[config.mk]
export PLATFORM = asap7
export DESIGN_NAME = hoeraa_pipe
export DESIGN_NICKNAME = d
export VERILOG_FILES = /design/src/rtl/hoeraa_pkg.sv /design/src/rtl/hoeraa_lo_stage.sv /design/src/rtl/hoeraa_rca.sv /design/src/rtl/hoeraa_pipe.sv
export SDC_FILE = /design/constraint.sdc
export NUM_CORES = 1
export LEC_CHECK = 0
export ABC_AREA = 1
export BUFFER_PORTS_ARGS = -buffer_cell BUFx2_ASAP7_75t_R
export CAP_MARGIN = 20
export CORE_MARGIN = 1.2
export CORE_UTILIZATION = 54
export CORNER = BC
export DETAILED_ROUTE_END_ITERATION = 8
export PLACE_DENSITY = 0.79
export SKIP_LAST_GASP = 1
export SYNTH_ARGS = -nofsm -noshare
export SYNTH_HDL_FRONTEND = slang
export SYNTH_SLANG_ARGS = --single-unit
[constraint.sdc]
# times in ps, capacitances in fF
create_clock -name clk -period 540 [get_ports clk]
set_input_delay 108 -clock clk [delete_from_list [all_inputs] [get_ports clk]]
set_output_delay 108 -clock clk [all_outputs]
set_load 1 [all_outputs]
[src/rtl/hoeraa_pkg.sv]
// Shared types and helpers for the HOERAA pipelined approximate adder.
// The stage-1 payload struct is sized by the package configuration below.
package hoeraa_pkg;

    localparam int HOERAA_N     = 16;
    localparam int HOERAA_L_MAX = 4;
    localparam int HOERAA_LW    = 3;
    localparam int HOERAA_HW    = HOERAA_N / 2;

    typedef struct packed {
        logic [HOERAA_HW-1:0] lo_sum;
        logic                 carry;
        logic [HOERAA_HW-1:0] x_hi;
        logic [HOERAA_HW-1:0] y_hi;
        logic [HOERAA_LW-1:0] le;
    } hoeraa_s1_t;

    // Depth 1 has no room for the two-bit HOERAA cell, so it degrades to exact.
    function automatic logic [HOERAA_LW-1:0] calc_le(input logic [HOERAA_LW-1:0] l,
                                                     input int lmax);
        if (int'(l) > lmax) return HOERAA_LW'(lmax);
        if (l == HOERAA_LW'(1)) return '0;
        return l;
    endfunction

    function automatic logic [HOERAA_HW-1:0] approx_mask(input logic [HOERAA_LW-1:0] le);
        return (HOERAA_HW'(1) << le) - HOERAA_HW'(1);
    endfunction

endpackage

[src/rtl/hoeraa_lo_stage.sv]
// Combinational low-half of the HOERAA adder: approximate bits below Le,
// exact sum of the remaining low-half bits, and the carry into the upper half.
module hoeraa_lo_stage
    import hoeraa_pkg::*;
(
    input  logic [HOERAA_HW-1:0] x_lo_i,
    input  logic [HOERAA_HW-1:0] y_lo_i,
    input  logic [HOERAA_LW-1:0] le_i,
    output logic [HOERAA_HW-1:0] sum_o,
    output logic                 carry_o
);

    localparam int IW = $clog2(HOERAA_HW);

    logic [HOERAA_HW-1:0] mask;
    logic [HOERAA_HW-1:0] apx;
    logic [HOERAA_HW:0]   ex;
    logic [IW-1:0]        i1;
    logic [IW-1:0]        i2;
    logic                 ci;

    always_comb begin
        mask = approx_mask(le_i);
        ci   = 1'b0;
        apx  = '0;
        i1   = IW'(le_i - HOERAA_LW'(1));
        i2   = IW'(le_i - HOERAA_LW'(2));
        if (le_i >= HOERAA_LW'(2)) begin
            ci  = x_lo_i[i1] & y_lo_i[i1];
            apx = approx_mask(le_i - HOERAA_LW'(2))
                | (HOERAA_HW'(x_lo_i[i2] | y_lo_i[i2]) << i2)
                | (HOERAA_HW'(ci ? (x_lo_i[i2] & y_lo_i[i2])
                                 : (x_lo_i[i1] | y_lo_i[i1])) << i1);
        end
        // Masked operands leave bits below Le zero, so Ci lands exactly at bit Le.
        ex      = {1'b0, x_lo_i & ~mask} + {1'b0, y_lo_i & ~mask}
                + ((HOERAA_HW+1)'(ci) << le_i);
        sum_o   = (ex[HOERAA_HW-1:0] & ~mask) | (apx & mask);
        carry_o = ex[HOERAA_HW];
    end

endmodule

[src/rtl/hoeraa_rca.sv]
// Ripple-carry adder built from a chain of full-adder cells.
module hoeraa_rca #(
    parameter int W = 8
) (
    input  logic [W-1:0] a_i,
    input  logic [W-1:0] b_i,
    input  logic         c_i,
    output logic [W-1:0] s_o,
    output logic         c_o
);

    logic [W:0] c;

    assign c[0] = c_i;

    for (genvar i = 0; i < W; i++) begin : g_fa
        assign s_o[i]   = a_i[i] ^ b_i[i] ^ c[i];
        assign c[i+1]   = (a_i[i] & b_i[i]) | (c[i] & (a_i[i] ^ b_i[i]));
    end

    assign c_o = c[W];

endmodule

[src/rtl/hoeraa_pipe.sv]
// Two-stage pipelined HOERAA approximate adder with valid/ready on both sides.
// Optional error statistics enabled by defining HOERAA_ERR_STATS_EN.
module hoeraa_pipe
    import hoeraa_pkg::*;
#(
    parameter int N     = HOERAA_N,
    parameter int L_MAX = HOERAA_L_MAX,
    parameter int LW    = HOERAA_LW
) (
    input  logic          clk,
    input  logic          rst,
    input  logic          in_valid,
    output logic          in_ready,
    input  logic [N-1:0]  in_x,
    input  logic [N-1:0]  in_y,
    input  logic [LW-1:0] in_l,
    output logic          out_valid,
    input  logic          out_ready,
    output logic [N-1:0]  out_s,
    output logic          out_co
`ifdef HOERAA_ERR_STATS_EN
    ,
    output logic [N:0]    err_dist,
    output logic [31:0]   err_cnt
`endif
);

    localparam int HW = N / 2;

    hoeraa_s1_t   pay_p1_d, pay_p1_q;
    logic         vld_p1_q, vld_p2_q;
    logic [N-1:0] sum_p2_q;
    logic         co_p2_q;
    logic         ld_p1, ld_p2;
    logic [LW-1:0] le_p0;
    logic [HW-1:0] lo_sum_p0;
    logic          lo_c_p0;
    logic [HW-1:0] hi_sum_p1;
    logic          hi_co_p1;
    logic          unused_le;

    assign ld_p2     = !vld_p2_q || out_ready;
    assign ld_p1     = !vld_p1_q || ld_p2;
    assign in_ready  = ld_p1;
    assign out_valid = vld_p2_q;
    assign out_s     = sum_p2_q;
    assign out_co    = co_p2_q;
    assign le_p0     = calc_le(in_l, L_MAX);
    assign unused_le = ^pay_p1_q.le;

    // Stage 0 -> 1: low half and carry into bit N/2
    hoeraa_lo_stage u_lo (
        .x_lo_i  (in_x[HW-1:0]),
        .y_lo_i  (in_y[HW-1:0]),
        .le_i    (le_p0),
        .sum_o   (lo_sum_p0),
        .carry_o (lo_c_p0)
    );

    always_comb begin
        pay_p1_d        = pay_p1_q;
        pay_p1_d.lo_sum = lo_sum_p0;
        pay_p1_d.carry  = lo_c_p0;
        pay_p1_d.x_hi   = in_x[N-1:HW];
        pay_p1_d.y_hi   = in_y[N-1:HW];
        pay_p1_d.le     = le_p0;
    end

    always_ff @(posedge clk) begin
        if (ld_p1 && in_valid) pay_p1_q <= pay_p1_d;
    end

    // Stage 1 -> 2: upper half ripple add
    hoeraa_rca #(.W(HW)) u_hi (
        .a_i (pay_p1_q.x_hi),
        .b_i (pay_p1_q.y_hi),
        .c_i (pay_p1_q.carry),
        .s_o (hi_sum_p1),
        .c_o (hi_co_p1)
    );

    always_ff @(posedge clk) begin
        if (rst) begin
            vld_p1_q <= 1'b0;
            vld_p2_q <= 1'b0;
            sum_p2_q <= '0;
            co_p2_q  <= 1'b0;
        end else begin
            if (ld_p1) vld_p1_q <= in_valid;
            if (ld_p2) vld_p2_q <= vld_p1_q;
            if (ld_p2 && vld_p1_q) begin
                sum_p2_q <= {hi_sum_p1, pay_p1_q.lo_sum};
                co_p2_q  <= hi_co_p1;
            end
        end
    end

`ifdef HOERAA_ERR_STATS_EN
    logic [N:0] exact_p1_q, exact_p2_q;
    logic [N:0] apx_p2;

    always_ff @(posedge clk) begin
        if (ld_p1 && in_valid)  exact_p1_q <= {1'b0, in_x} + {1'b0, in_y};
        if (ld_p2 && vld_p1_q)  exact_p2_q <= exact_p1_q;
    end

    assign apx_p2   = {co_p2_q, sum_p2_q};
    assign err_dist = (exact_p2_q >= apx_p2) ? (exact_p2_q - apx_p2) : (apx_p2 - exact_p2_q);

    always_ff @(posedge clk) begin
        if (rst) begin
            err_cnt <= '0;
        end else if (vld_p2_q && out_ready && (err_dist != '0) && (err_cnt != '1)) begin
            err_cnt <= err_cnt + 32'd1;
        end
    end
`endif

endmodule

== Word level (Yosys, flattened, before mapping) ==
Index checks and enable logic that the tools add are counted.

* Flip-flop bits (word level): 44
* Output and inout port bits: 19
* Bits of input ports: 39
* Logic and storage cells: 100

* Reduce and logical (&&, ||, !) cells: 6
* Bitwise gates (word level): 52
* Add/sub/neg operators: 6
* Magnitude comparators: 4
* Multiplexer cells: 18
* Eq/ne operators: 1
* Shift operators: 5

{| class="wikitable"
|+ Operators with widths
! operator !! number
|-
| 8-bit bitwise AND || 4
|-
| 8-bit OR || 3
|-
| 1-bit bitwise AND || 18
|-
| 8-bit 2-to-1 mux || 2
|-
| 1-bit by 3-bit << shifter with 8-bit output (first input constant) || 2
|-
| 8-bit by 3-bit << shifter with 8-bit output || 2
|-
| 8-bit by 2-bit subtractor with 8-bit output (second input constant) || 2
|-
| 1-bit bitwise XOR || 16
|-
| 1-bit binary-select mux with 3-bit select || 4
|-
| 3-bit 2-to-1 mux || 4
|-
| 1-bit OR || 10
|-
| 8-bit by 8-bit adder with 9-bit output || 1
|-
| 9-bit adder || 1
|-
| 1-bit by 3-bit << shifter with 9-bit output || 1
|-
| 3-bit by 4-bit < comparator with 1-bit output (second input constant) || 2
|-
| 1-bit 2-to-1 mux || 8
|-
| 8-bit inverter || 1
|-
| 3-bit by 1-bit equality test with 1-bit output (second input constant) || 1
|-
| 3-bit by 2-bit greater-or-equal comparator with 1-bit output (second input constant) || 1
|-
| 3-bit > comparator (second input constant) || 1
|-
| 3-bit by 1-bit subtractor with 3-bit output (second input constant) || 1
|-
| 3-bit by 2-bit subtractor with 3-bit output (second input constant) || 1
|-
| 1-bit logical AND || 2
|-
| 1-bit logical NOT || 2
|-
| 1-bit logical OR || 2
|}

== Longest topological paths before layout ==
Gate-level depths: netlist (run 1).

* Word-level depth: 17
* Depth in mapped cells: 20

== By module ==
Synthesis (run 1) repeated with hierarchy kept, for this count alone.

* Cell total of the unflattened synthesis: 465
* Area, all modules: 54.136 µm²

{| class="wikitable"
|+ Modules (own cells, without submodules)
! module !! cells an instance !! area an instance (µm²) !! instances
|-
| hoeraa_pipe || 236 || 29.379 || 1
|-
| hoeraa_lo_stage || 205 || 21.957 || 1
|-
| hoeraa_rca || 24 || 2.799 || 1
|}

== Least setup slack after synthesis (run 1) ==
Ideal clock, no wire load.

* Path type: input port to flip-flop
* Start: in in_l[1]
* End: reg pay_p1_q[26] in the netlist's numbering
* Arrival time: 393.1 ps
* Library setup time: 15.1 ps
* Buffers on the path: 1
* Path slack: 131.9 ps
* Stages on the path: 14
* Data required time: 524.9 ps
* Cells stage by stage: BUFx6f > INVx3 > NOR3x1 > AOI21x1 > AOI21x1 > NAND2x1 > NOR2x1 > FAx1 > FAx1 > MAJx2 > MAJx2 > AO21x1 > AO21x1 > OA21x2

* Word-level cells in the longest chain between the ends: 15

{| class="wikitable"
|+ Ends and longest elaborated chain
! what !! line !! text
|-
| start, declared || hoeraa_pipe.sv:16 || <nowiki>input logic [LW-1:0] in_l,</nowiki>
|-
| 3-bit by 1-bit equality test with 1-bit output || hoeraa_pkg.sv:22 || <nowiki>if (l == HOERAA_LW'(1)) return '0;</nowiki>
|-
| 1-bit 2-to-1 mux (2 in a row) || hoeraa_pkg.sv:22 ||
|-
| 3-bit 2-to-1 mux || hoeraa_pkg.sv:23 || <nowiki>return l;</nowiki>
|-
| 3-bit 2-to-1 mux (*) || hoeraa_pkg.sv:22 ||
|-
| parallel branches: the longest is 9 deep, another holds 8-bit by 8-bit adder with 9-bit output || n/a ||
|-
| 8-bit OR (*) || hoeraa_lo_stage.sv:38 || <nowiki>sum_o = (ex[HOERAA_HW-1:0] & ~mask) | (apx & mask);</nowiki>
|-
| end signal, assigned || hoeraa_pipe.sv:70 || <nowiki>if (ld_p1 && in_valid) pay_p1_q <= pay_p1_d;</nowiki>
|-
| end, declared || hoeraa_pipe.sv:30 || <nowiki>hoeraa_s1_t pay_p1_d, pay_p1_q;</nowiki>
|}

Every way passes the cells marked *. The select of a mux whose other input is x is not followed.
A chain may end at the register's enable or synchronous reset.

== Worst setup path in the final report (run 1) ==
* Start: in in_l[2]
* End: reg pay_p1_q[19] in the netlist's numbering

* Word-level cells in the longest chain between the ends: 12

{| class="wikitable"
|+ Ends and longest elaborated chain
! what !! line !! text
|-
| 3-bit by 1-bit equality test with 1-bit output || hoeraa_pkg.sv:22 ||
|-
| 1-bit 2-to-1 mux (2 in a row) || hoeraa_pkg.sv:22 ||
|-
| 3-bit 2-to-1 mux || hoeraa_pkg.sv:23 ||
|-
| 3-bit 2-to-1 mux (*) || hoeraa_pkg.sv:22 ||
|-
| parallel branches: the longest is 6 deep, another holds 8-bit by 8-bit adder with 9-bit output || n/a ||
|-
| 9-bit adder (*) || hoeraa_lo_stage.sv:37 || <nowiki>+ ((HOERAA_HW+1)'(ci) << le_i);</nowiki>
|}

Marked as above.

==> flow_metrics.env, run 1 <==
export IMPL_fillCellCount=418
export IMPL_die_height_um=10.98
export IMPL_wl_m4_um=55
export IMPL_synthCells=328
export IMPL_grtUsagem2_pct=14.71
export IMPL_cts_sinks=44
export IMPL_cts_buffers=5
export IMPL_m3_length_um=280
export IMPL_ff2ff_path_depth=18
export IMPL_grt_overflow=0
export IMPL_slew_viol_final=0
export IMPL_syn_area_um2=39.72
export IMPL_worst_path_max_delay_cell="FAx1"
export IMPL_num_antenna_cells=0
export IMPL_most_common_layout_cells="75 x INVx1, 63 x BUFx2, 44 x DFFHQNx1"
export IMPL_worstSkewPairLatency_ps=39
export IMPL_place_area_um2=44.78
export IMPL_cts_max_path_buffers=2
export IMPL_htreeDepth=2
export IMPL_num_rows=31
export IMPL_grt_pass1_vias=2504
export IMPL_drv_cap=0
export IMPL_synth_area_top_cells="DFFHQNx1 32%, INVx1 8.3%, NAND2x1 6.8%, AO21x1 6.4%, NOR2x1 6.4%"
export IMPL_grt_util_m4_pct=2.202
export IMPL_synth_top_area_share_pct=32.31
export IMPL_status="completed"
export IMPL_grt_max_degree=43
export IMPL_finalHoldViolations=0
export IMPL_r2r_slack_ps=199
export IMPL_max_stage_delay_ps=53
export IMPL_final_common_cell="INVx1"
export IMPL_hpwl_um=538.7
export IMPL_globalRoutem3Util_pct=12.49
export IMPL_dieWidth_um=10.98
export IMPL_postRouteAntennaNets=0
export IMPL_firstDrtPassIters=2
export IMPL_synth_seq_cells=44
export IMPL_cts_root_buf="BUFx2"
export IMPL_drt_iter0_drc=87
export IMPL_cts_hold_buf=0
export IMPL_worst_pin_slew_ps=192.3
export IMPL_layout_min_cycle_time_ps=404.4
export IMPL_skew_ps=3.777
export IMPL_die_area_um2=120.5
export IMPL_drive_above_1_share_pct=31.85
export IMPL_peakVddDrop_v=0.001408
export IMPL_core_um2=71.41
export IMPL_cts_setup_buffers=0
export IMPL_worstHoldStart="pay_p1_q[20]"
export IMPL_hp_class="reg -> reg"
export IMPL_max_freq_mhz=2473
export IMPL_path_cells="BUFx2 -> NOR3x1 -> AOI21x1 -> AOI21x1 -> NAND2x1 -> NOR2x1 -> FAx1 -> FAx1 -> MAJx2 -> MAJx2 -> NAND2x1 -> AO21x1 -> AOI22x1"
export IMPL_drt_total_wl_um=620
export IMPL_post_cts_resized=0
export IMPL_grt_busiest_layer="M2"
export IMPL_postLayoutCellArea_um2=45.45
export IMPL_yosysSeqAreaShare_pct=32.31
export IMPL_tns_ps=0
export IMPL_vias_per_cell=5.762
export IMPL_worstSetupPathType="in -> reg"
export IMPL_nets=434
export IMPL_cp_max_fo=9
export IMPL_powerDensity_nw_per_um2=6976
export IMPL_grtUsageTotal_pct=6.671
export IMPL_fin_crit_sh_pct=74.90
export IMPL_start_util_pct=55.61
export IMPL_reg2reg_to="out_s[15]"
export IMPL_start_kind="primary input"
export IMPL_cp_top_family="adder cells"
export IMPL_cts_tree="done"
export IMPL_syn_to_final_growth_pct=14.43
export IMPL_synth_nets=379
export IMPL_worstPathRequired_ps=567
export IMPL_hold_path_end="pay_p1_q[20]"
export IMPL_critPathArrivalTime_ps=431
export IMPL_setup_viol_count_final=0
export IMPL_critPathCaptureType="flop"
export IMPL_num_io_pins=58
export IMPL_reg2reg_from="pay_p1_q[11]"
export IMPL_path_buf_inv=1
export IMPL_wl_m2_um=241
export IMPL_total_power_mw=0.3170
export IMPL_p_leak_nw=26.66
export IMPL_route_detailed_drc=0
export IMPL_clk_transition_reported_paths_ps=24
export IMPL_syn_area_per_cell_um2=0.1211
export IMPL_hold_depth=1
export IMPL_relSlewSlack_pct=39.92
export IMPL_yosys_area_top_type="DFFHQNx1"
export IMPL_vias=2564
export IMPL_port_buffers=57
export IMPL_rsz0062_at_grt="no"
export IMPL_grt_pass1_wl_um=1079
export IMPL_avgRoutedWirePerCell_um=1.393
export IMPL_synth_distinct_cells=32
export IMPL_yosysWarnings=1
export IMPL_gp_congestion=0.5292
[metal layers]
| metal | vias to the layer above | part of all wire [%] |
|---|---|---|
| M3 | 120 | 45 |
| M2 | 1303 | 39 |
| M4 | 32 | 8.9 |
| M6 | 0 | 0 |
| M1 | 1109 | - |
| M5 | 0 | 6.8 |
| M7 | - | 0 |
[worst max-delay path by stage]
stage / startpoint / end / slack [ps] / cells after the start
finish: in_l[2] / pay_p1_q[19] / 136 / 13
global route: in_l[2] / pay_p1_q[19] / 126 / 15
CTS: in_l[2] / pay_p1_q[19] / 137 / 15
detailed placement: in_l[2] / pay_p1_q[26] / 91 / 15
global placement: in_l[2] / pay_p1_q[26] / 101 / 15
floorplan: in_l[1] / pay_p1_q[26] / 132 / 14
[logic make-up after synthesis]
logic type | synth area share [%]
and+or+nand+nor | 20.37
buffers and inverters | 11.45
DFF | 32.31
xor gates and xnor gates | 3.634
adders and majority gates | 6.828
AOI/OAI and AO/OA | 25.40
[layout make-up]
type | count | area [µm²] | share of cell area, %
clock buffers | 7 | 0.6707 | 1.476
repair buffers | 58 | 4.243 | 9.336
well taps | 62 | 1.808 | 3.978
inverters | 78 | 3.558 | 7.828
flip-flops and latches | 44 | 12.83 | 28.23
multi-input cells | 196 | 22.34 | 49.15
[synth_stat cells]
| library cell | n |
|---|---|
| AND2x2 | 8 |
| AND3x1 | 3 |
| AND4x1 | 1 |
| AO21x1 | 29 |
| AO22x1 | 2 |
| AOI211x1 | 1 |
| AOI21x1 | 11 |
| AOI221x1 | 1 |
| AOI22x1 | 3 |
| BUFx12f | 1 |
| BUFx2 | 8 |
| BUFx6f | 1 |
| DFFHQNx1 | 44 |
| FAx1 | 12 |
| INVx1 | 75 |
| INVx3 | 1 |
| INVx4 | 1 |
| INVx6 | 1 |
| MAJx2 | 2 |
| NAND2x1 | 31 |
| NAND2x2 | 1 |
| NAND3x1 | 1 |
| NAND3x2 | 3 |
| NOR2x1 | 29 |
| NOR2x2 | 3 |
| NOR3x1 | 1 |
| OA211x2 | 18 |
| OA21x2 | 8 |
| OA22x2 | 2 |
| OAI21x1 | 17 |
| XNOR2x2 | 1 |
| XOR2x2 | 8 |
[stage by stage]
stage,util (%),hold WS [ps],setup slack [ps],std cells
floorplan,-,35.25,131.9,328
global placement,62.70,36.18,101.2,438
detailed placement,62.70,36.71,91.02,438
CTS,63.64,37.27,136.6,445
global route,63.64,38.30,126.1,445
finish,63.64,36.75,135.6,445
[registers in the layout, indices dropped and copies added, names as in the netlist]
name,cells
vld_p1_q,1
out_valid,1
pay_p1_q,25
out_s,16
out_co,1
[power breakdown]
part / switching (mW) / internal (mW)
Combinational: 0.0558 / 0.0486
Sequential: 0.00837 / 0.140
Clock: 0.0372 / 0.0274
Total: 0.101 / 0.216
Note: power is estimated with default switching activity, not from simulation.
==> run 2: changes to the inputs <==
Clock period 540 ps to 390 ps, I/O delays scaled along.
==> flow_metrics.env, run 2 (synthesized netlist as in run 1, its figures left out) <==
export IMPL_hp_class="reg -> reg"
export IMPL_finalHoldViolations=0
export IMPL_clk_transition_reported_paths_ps=27
export IMPL_final_common_cell="INVx1"
export IMPL_cts_root_buf="BUFx2"
export IMPL_skew_ps=3.487
export IMPL_worstPathRequired_ps=420
export IMPL_globalRoutem3Util_pct=12.89
export IMPL_grt_busiest_layer="M2"
export IMPL_grt_overflow=0
export IMPL_critPathCaptureType="flop"
export IMPL_route_detailed_drc=0
export IMPL_drv_cap=0
export IMPL_grt_util_m4_pct=1.972
export IMPL_setup_viol_count_final=0
export IMPL_multi_input_area_um2=22.34
export IMPL_status="completed"
export IMPL_place_area_um2=45.39
export IMPL_vias=2648
export IMPL_critPathArrivalTime_ps=369
export IMPL_start_util_pct=55.61
export IMPL_nets=441
export IMPL_peakVddDrop_v=0.002946
export IMPL_port_buffers=57
export IMPL_reg2reg_to="out_s[15]"
export IMPL_num_rows=31
export IMPL_core_um2=71.41
export IMPL_num_io_pins=58
export IMPL_largest_register_ffs=25
export IMPL_cp_max_fo=2
export IMPL_reg2reg_from="pay_p1_q[11]"
export IMPL_worstSkewPairLatency_ps=39
export IMPL_cts_buffers=5
export IMPL_rsz0062_at_grt="no"
export IMPL_postRouteAntennaNets=0
export IMPL_p_leak_nw=27.19
export IMPL_cts_hold_buf=0
export IMPL_worstSetupPathType="reg -> reg"
export IMPL_cts_sinks=44
export IMPL_fin_cells=452
export IMPL_endpoint="out_s[15]"
export IMPL_layout_min_cycle_time_ps=338.3
export IMPL_cts_tree="done"
export IMPL_avgRoutedWirePerCell_um=1.387
export IMPL_fin_crit_sh_pct=86.76
export IMPL_die_height_um=10.98
export IMPL_grtUsageTotal_pct=6.613
export IMPL_postLayoutCoreUtil_pct=64.50
export IMPL_grt_pass1_wl_um=1085
export IMPL_ff2ff_path_depth=18
export IMPL_grt_pass1_vias=2592
export IMPL_cts_max_path_buffers=2
export IMPL_die_area_um2=120.5
export IMPL_dp_cells=445
export IMPL_powerDensity_nw_per_um2=9604
export IMPL_start_kind="flop"
export IMPL_tns_ps=0
export IMPL_regArea_um2=12.83
export IMPL_hpwl_um=541.4
export IMPL_drive_above_1_share_pct=33.08
export IMPL_most_common_layout_cells="75 x INVx1, 63 x BUFx2, 44 x DFFHQNx1"
export IMPL_grt_max_degree=35
export IMPL_max_freq_mhz=2956
export IMPL_slew_viol_final=0
export IMPL_htreeDepth=2
export IMPL_crit_start="pay_p1_q[11]"
export IMPL_whs_ps=37.33
export IMPL_cts_setup_buffers=0
export IMPL_gp_congestion=0.5161
export IMPL_firstDrtPassIters=4
export IMPL_post_cts_resized=0
export IMPL_relSlewSlack_pct=40.56
export IMPL_syn_to_final_growth_pct=15.97
export IMPL_postLayoutCellArea_um2=46.06
export IMPL_r2r_slack_ps=52
export IMPL_drt_iter0_drc=117
export IMPL_vias_per_cell=5.858
export IMPL_dieWidth_um=10.98
export IMPL_worst_pin_slew_ps=190.2
export IMPL_drt_total_wl_um=627
export IMPL_regMostFlops="pay_p1_q"
export IMPL_fillCellCount=421
export IMPL_num_antenna_cells=0
export IMPL_grtUsagem2_pct=14.73
run 2: changes by cell type in the layout (fill, tap and decap cells not counted), sizes merged:
cell  change
BUF       +7
run 2: worst min path at each step:
stage / cells after the start / slack, ps / to / startpoint
floorplan: 1 / 35 / pay_p1_q[20] / pay_p1_q[20]
global placement: 1 / 36 / pay_p1_q[19] / pay_p1_q[19]
detailed placement: 1 / 36 / pay_p1_q[19] / pay_p1_q[19]
CTS: 1 / 37 / pay_p1_q[19] / pay_p1_q[19]
global route: 1 / 39 / pay_p1_q[20] / pay_p1_q[20]
finish: 1 / 37 / pay_p1_q[19] / pay_p1_q[19]
run 2: critical path, cell delays in order (launching register included):
cell and delay [ps]:
DFFHQNx1 44, INVx1 12, FAx1 18, INVx1 12
FAx1 16, INVx1 12, FAx1 18, INVx1 12
FAx1 18, INVx1 12, FAx1 17, INVx1 12
FAx1 16, INVx1 12, FAx1 16, INVx1 12
FAx1 34, NAND2x1 13, OA211x2 23
run 2: metal layers:
layer / routed length [µm] / part of all wire, %
M7: 0 / 0
M6: 0 / 0
M5: 36 / 5.7
M4: 43 / 6.9
M3: 296 / 47
M2: 251 / 40
run 2: per-stage QoR:
| stage | setup slack, ps | total power, mW |
|---|---|---|
| after floorplan | 11.88 | 0.3308 |
| after global placement | 16.05 | 0.3590 |
| after detailed placement | 10.15 | 0.3603 |
| after CTS | 49.78 | 0.4447 |
| after global routing | 34.56 | 0.4559 |
| final | 51.65 | 0.4423 |
run 2: area by class of cell:
cell class | instances | share of cell area [%]
Tap cell | 62 | 3.925
Multi-Input combinational cell | 196 | 48.50
Timing Repair Buffer | 65 | 10.54
Sequential cell | 44 | 27.86
Inverter | 78 | 7.724
Clock buffer | 7 | 1.456
run 2: power breakdown:
group,switching [mW],total (mW),internal [mW]
Clock,0.0511,0.0890,0.0380
Combinational,0.0786,0.149,0.0700
Sequential,0.0113,0.205,0.193
==> run 3: changes to the inputs <==
Settings changed: MAX_ROUTING_LAYER set to M5.
==> flow_metrics.env, run 3 (synthesized netlist as in run 1, its figures left out) <==
export IMPL_most_common_layout_cells="75 x INVx1, 63 x BUFx2, 44 x DFFHQNx1"
export IMPL_tns_ps=0
export IMPL_cts_buffers=5
export IMPL_clk_transition_reported_paths_ps=28
export IMPL_layout_min_cycle_time_ps=338.4
export IMPL_firstDrtPassIters=2
export IMPL_hpwl_um=543.9
export IMPL_fillCellCount=420
export IMPL_cts_setup_buffers=0
export IMPL_regArea_um2=12.83
export IMPL_postLayoutCoreUtil_pct=64.50
export IMPL_slew_viol_final=0
export IMPL_clkPwrFrac_pct=20.2
export IMPL_powerDensity_nw_per_um2=9611
export IMPL_die_height_um=10.98
export IMPL_drv_cap=0
export IMPL_p_comb_share_pct=33.6
export IMPL_worstSkewPairLatency_ps=39
export IMPL_rsz0062_at_grt="no"
export IMPL_syn_to_final_growth_pct=15.97
export IMPL_drt_iter0_drc=96
export IMPL_post_cts_resized=0
export IMPL_globalRoutem3Util_pct=12.97
export IMPL_skew_ps=3.559
export IMPL_finalHoldViolations=0
export IMPL_avgRoutedWirePerCell_um=1.385
export IMPL_worstHoldStart="pay_p1_q[19]"
export IMPL_p_leak_nw=27.19
export IMPL_worst_pin_slew_ps=191.9
export IMPL_status="completed"
export IMPL_grt_max_degree=35
export IMPL_hold_path_end="pay_p1_q[19]"
export IMPL_vias_per_cell=5.814
export IMPL_grtUsageTotal_pct=8.708
export IMPL_total_power_mw=0.4426
export IMPL_num_io_pins=58
export IMPL_cts_sinks=44
export IMPL_postRouteAntennaNets=0
export IMPL_htreeDepth=2
export IMPL_route_detailed_drc=0
export IMPL_cts_hold_buf=0
export IMPL_critPathArrivalTime_ps=368
export IMPL_reg2reg_from="pay_p1_q[11]"
export IMPL_gp_congestion=0.5465
export IMPL_hold_depth=1
export IMPL_drt_total_wl_um=626
export IMPL_cts_tree="done"
export IMPL_postLayoutCellArea_um2=46.06
export IMPL_seqPwrFrac_pct=46.2
export IMPL_p_sw_share_pct=31.91
export IMPL_setup_viol_count_final=0
export IMPL_relSlewSlack_pct=40.05
export IMPL_place_area_um2=45.39
export IMPL_ff2ff_path_depth=18
export IMPL_peakVddDrop_v=0.002193
export IMPL_hp_class="reg -> reg"
export IMPL_die_area_um2=120.5
export IMPL_grt_util_m4_pct=1.249
export IMPL_core_um2=71.41
export IMPL_cp_max_fo=2
export IMPL_start_kind="flop"
export IMPL_port_buffers=57
export IMPL_start_util_pct=55.61
export IMPL_nets=441
export IMPL_dieWidth_um=10.98
export IMPL_largest_register_ffs=25
export IMPL_num_rows=31
export IMPL_grt_busiest_layer="M2"
export IMPL_critPathCaptureType="flop"
export IMPL_grt_overflow=0
export IMPL_vias=2628
export IMPL_worstPathRequired_ps=420
export IMPL_grt_pass1_vias=2587
export IMPL_regMostFlops="pay_p1_q"
export IMPL_num_antenna_cells=0
export IMPL_p_int_mw=0.3014
export IMPL_max_freq_mhz=2955
export IMPL_cts_max_path_buffers=2
export IMPL_switchingPower_mw=0.1413
export IMPL_fin_crit_sh_pct=86.77
export IMPL_drive_above_1_share_pct=33.08
export IMPL_grt_pass1_wl_um=1095
export IMPL_final_common_cell="INVx1"
export IMPL_worstSetupPathType="reg -> reg"
export IMPL_reg2reg_to="out_s[15]"
export IMPL_r2r_slack_ps=52
export IMPL_multi_input_area_um2=22.34
export IMPL_grtUsagem2_pct=15.76
export IMPL_cts_root_buf="BUFx2"
-- run 3: final cells by class --
type / instances / area share (%)
clock buffers: 7 / 1.456
inverters: 78 / 7.724
flip-flops and latches: 44 / 27.86
repair buffers: 65 / 10.54
multi-input cells: 196 / 48.50
well taps: 62 / 3.925
-- run 3: routing by layer --
metal / wire (µm) / vias to the layer above / part of all wire [%]
M7: 0 / - / 0
M6: 0 / 0 / 0
M5: 35 / 0 / 5.6
M4: 31 / 32 / 5.0
M3: 292 / 124 / 47
M2: 266 / 1349 / 42
M1: - / 1123 / -
-- run 3: stage by stage --
stage	hold slack [ps]	setup slack, ps	std cells
4_1_cts	37.44	49.50	452
5_1_grt	39.09	35.53	452
2_1_floorplan	35.25	11.88	328
3_3_place_gp	36.51	15.98	445
3_5_place_dp	36.43	9.978	445
6_report	37.12	51.59	452
-- run 3: power groups by stage --
stage	sequential (mW)	combinational, mW	clock [mW]
finish	0.205	0.149	0.0893
global placement	0.211	0.148	0
floorplan	0.210	0.121	0
detailed placement	0.211	0.149	0
CTS	0.205	0.150	0.0899
global route	0.206	0.157	0.0942
-- run 3: worst max-delay path by stage --
stage               slack (ps)    startpoint           end  cells past startpoint
global route                36  pay_p1_q[11]     out_s[15]                     18
finish                      52  pay_p1_q[11]     out_s[15]                     18
floorplan                   12       in_l[1]  pay_p1_q[26]                     14
global placement            16       in_l[2]  pay_p1_q[26]                     16
CTS                         50  pay_p1_q[11]     out_s[15]                     18
detailed placement          10       in_l[2]  pay_p1_q[26]                     16
-- run 3: worst max-delay path, stage by stage, from the launching register on --
cell and delay, ps:
DFFHQNx1 44, INVx1 12, FAx1 18, INVx1 12
FAx1 17, INVx1 12, FAx1 17, INVx1 12
FAx1 18, INVx1 12, FAx1 17, INVx1 12
FAx1 17, INVx1 12, FAx1 16, INVx1 12
FAx1 33, NAND2x1 13, OA211x2 23
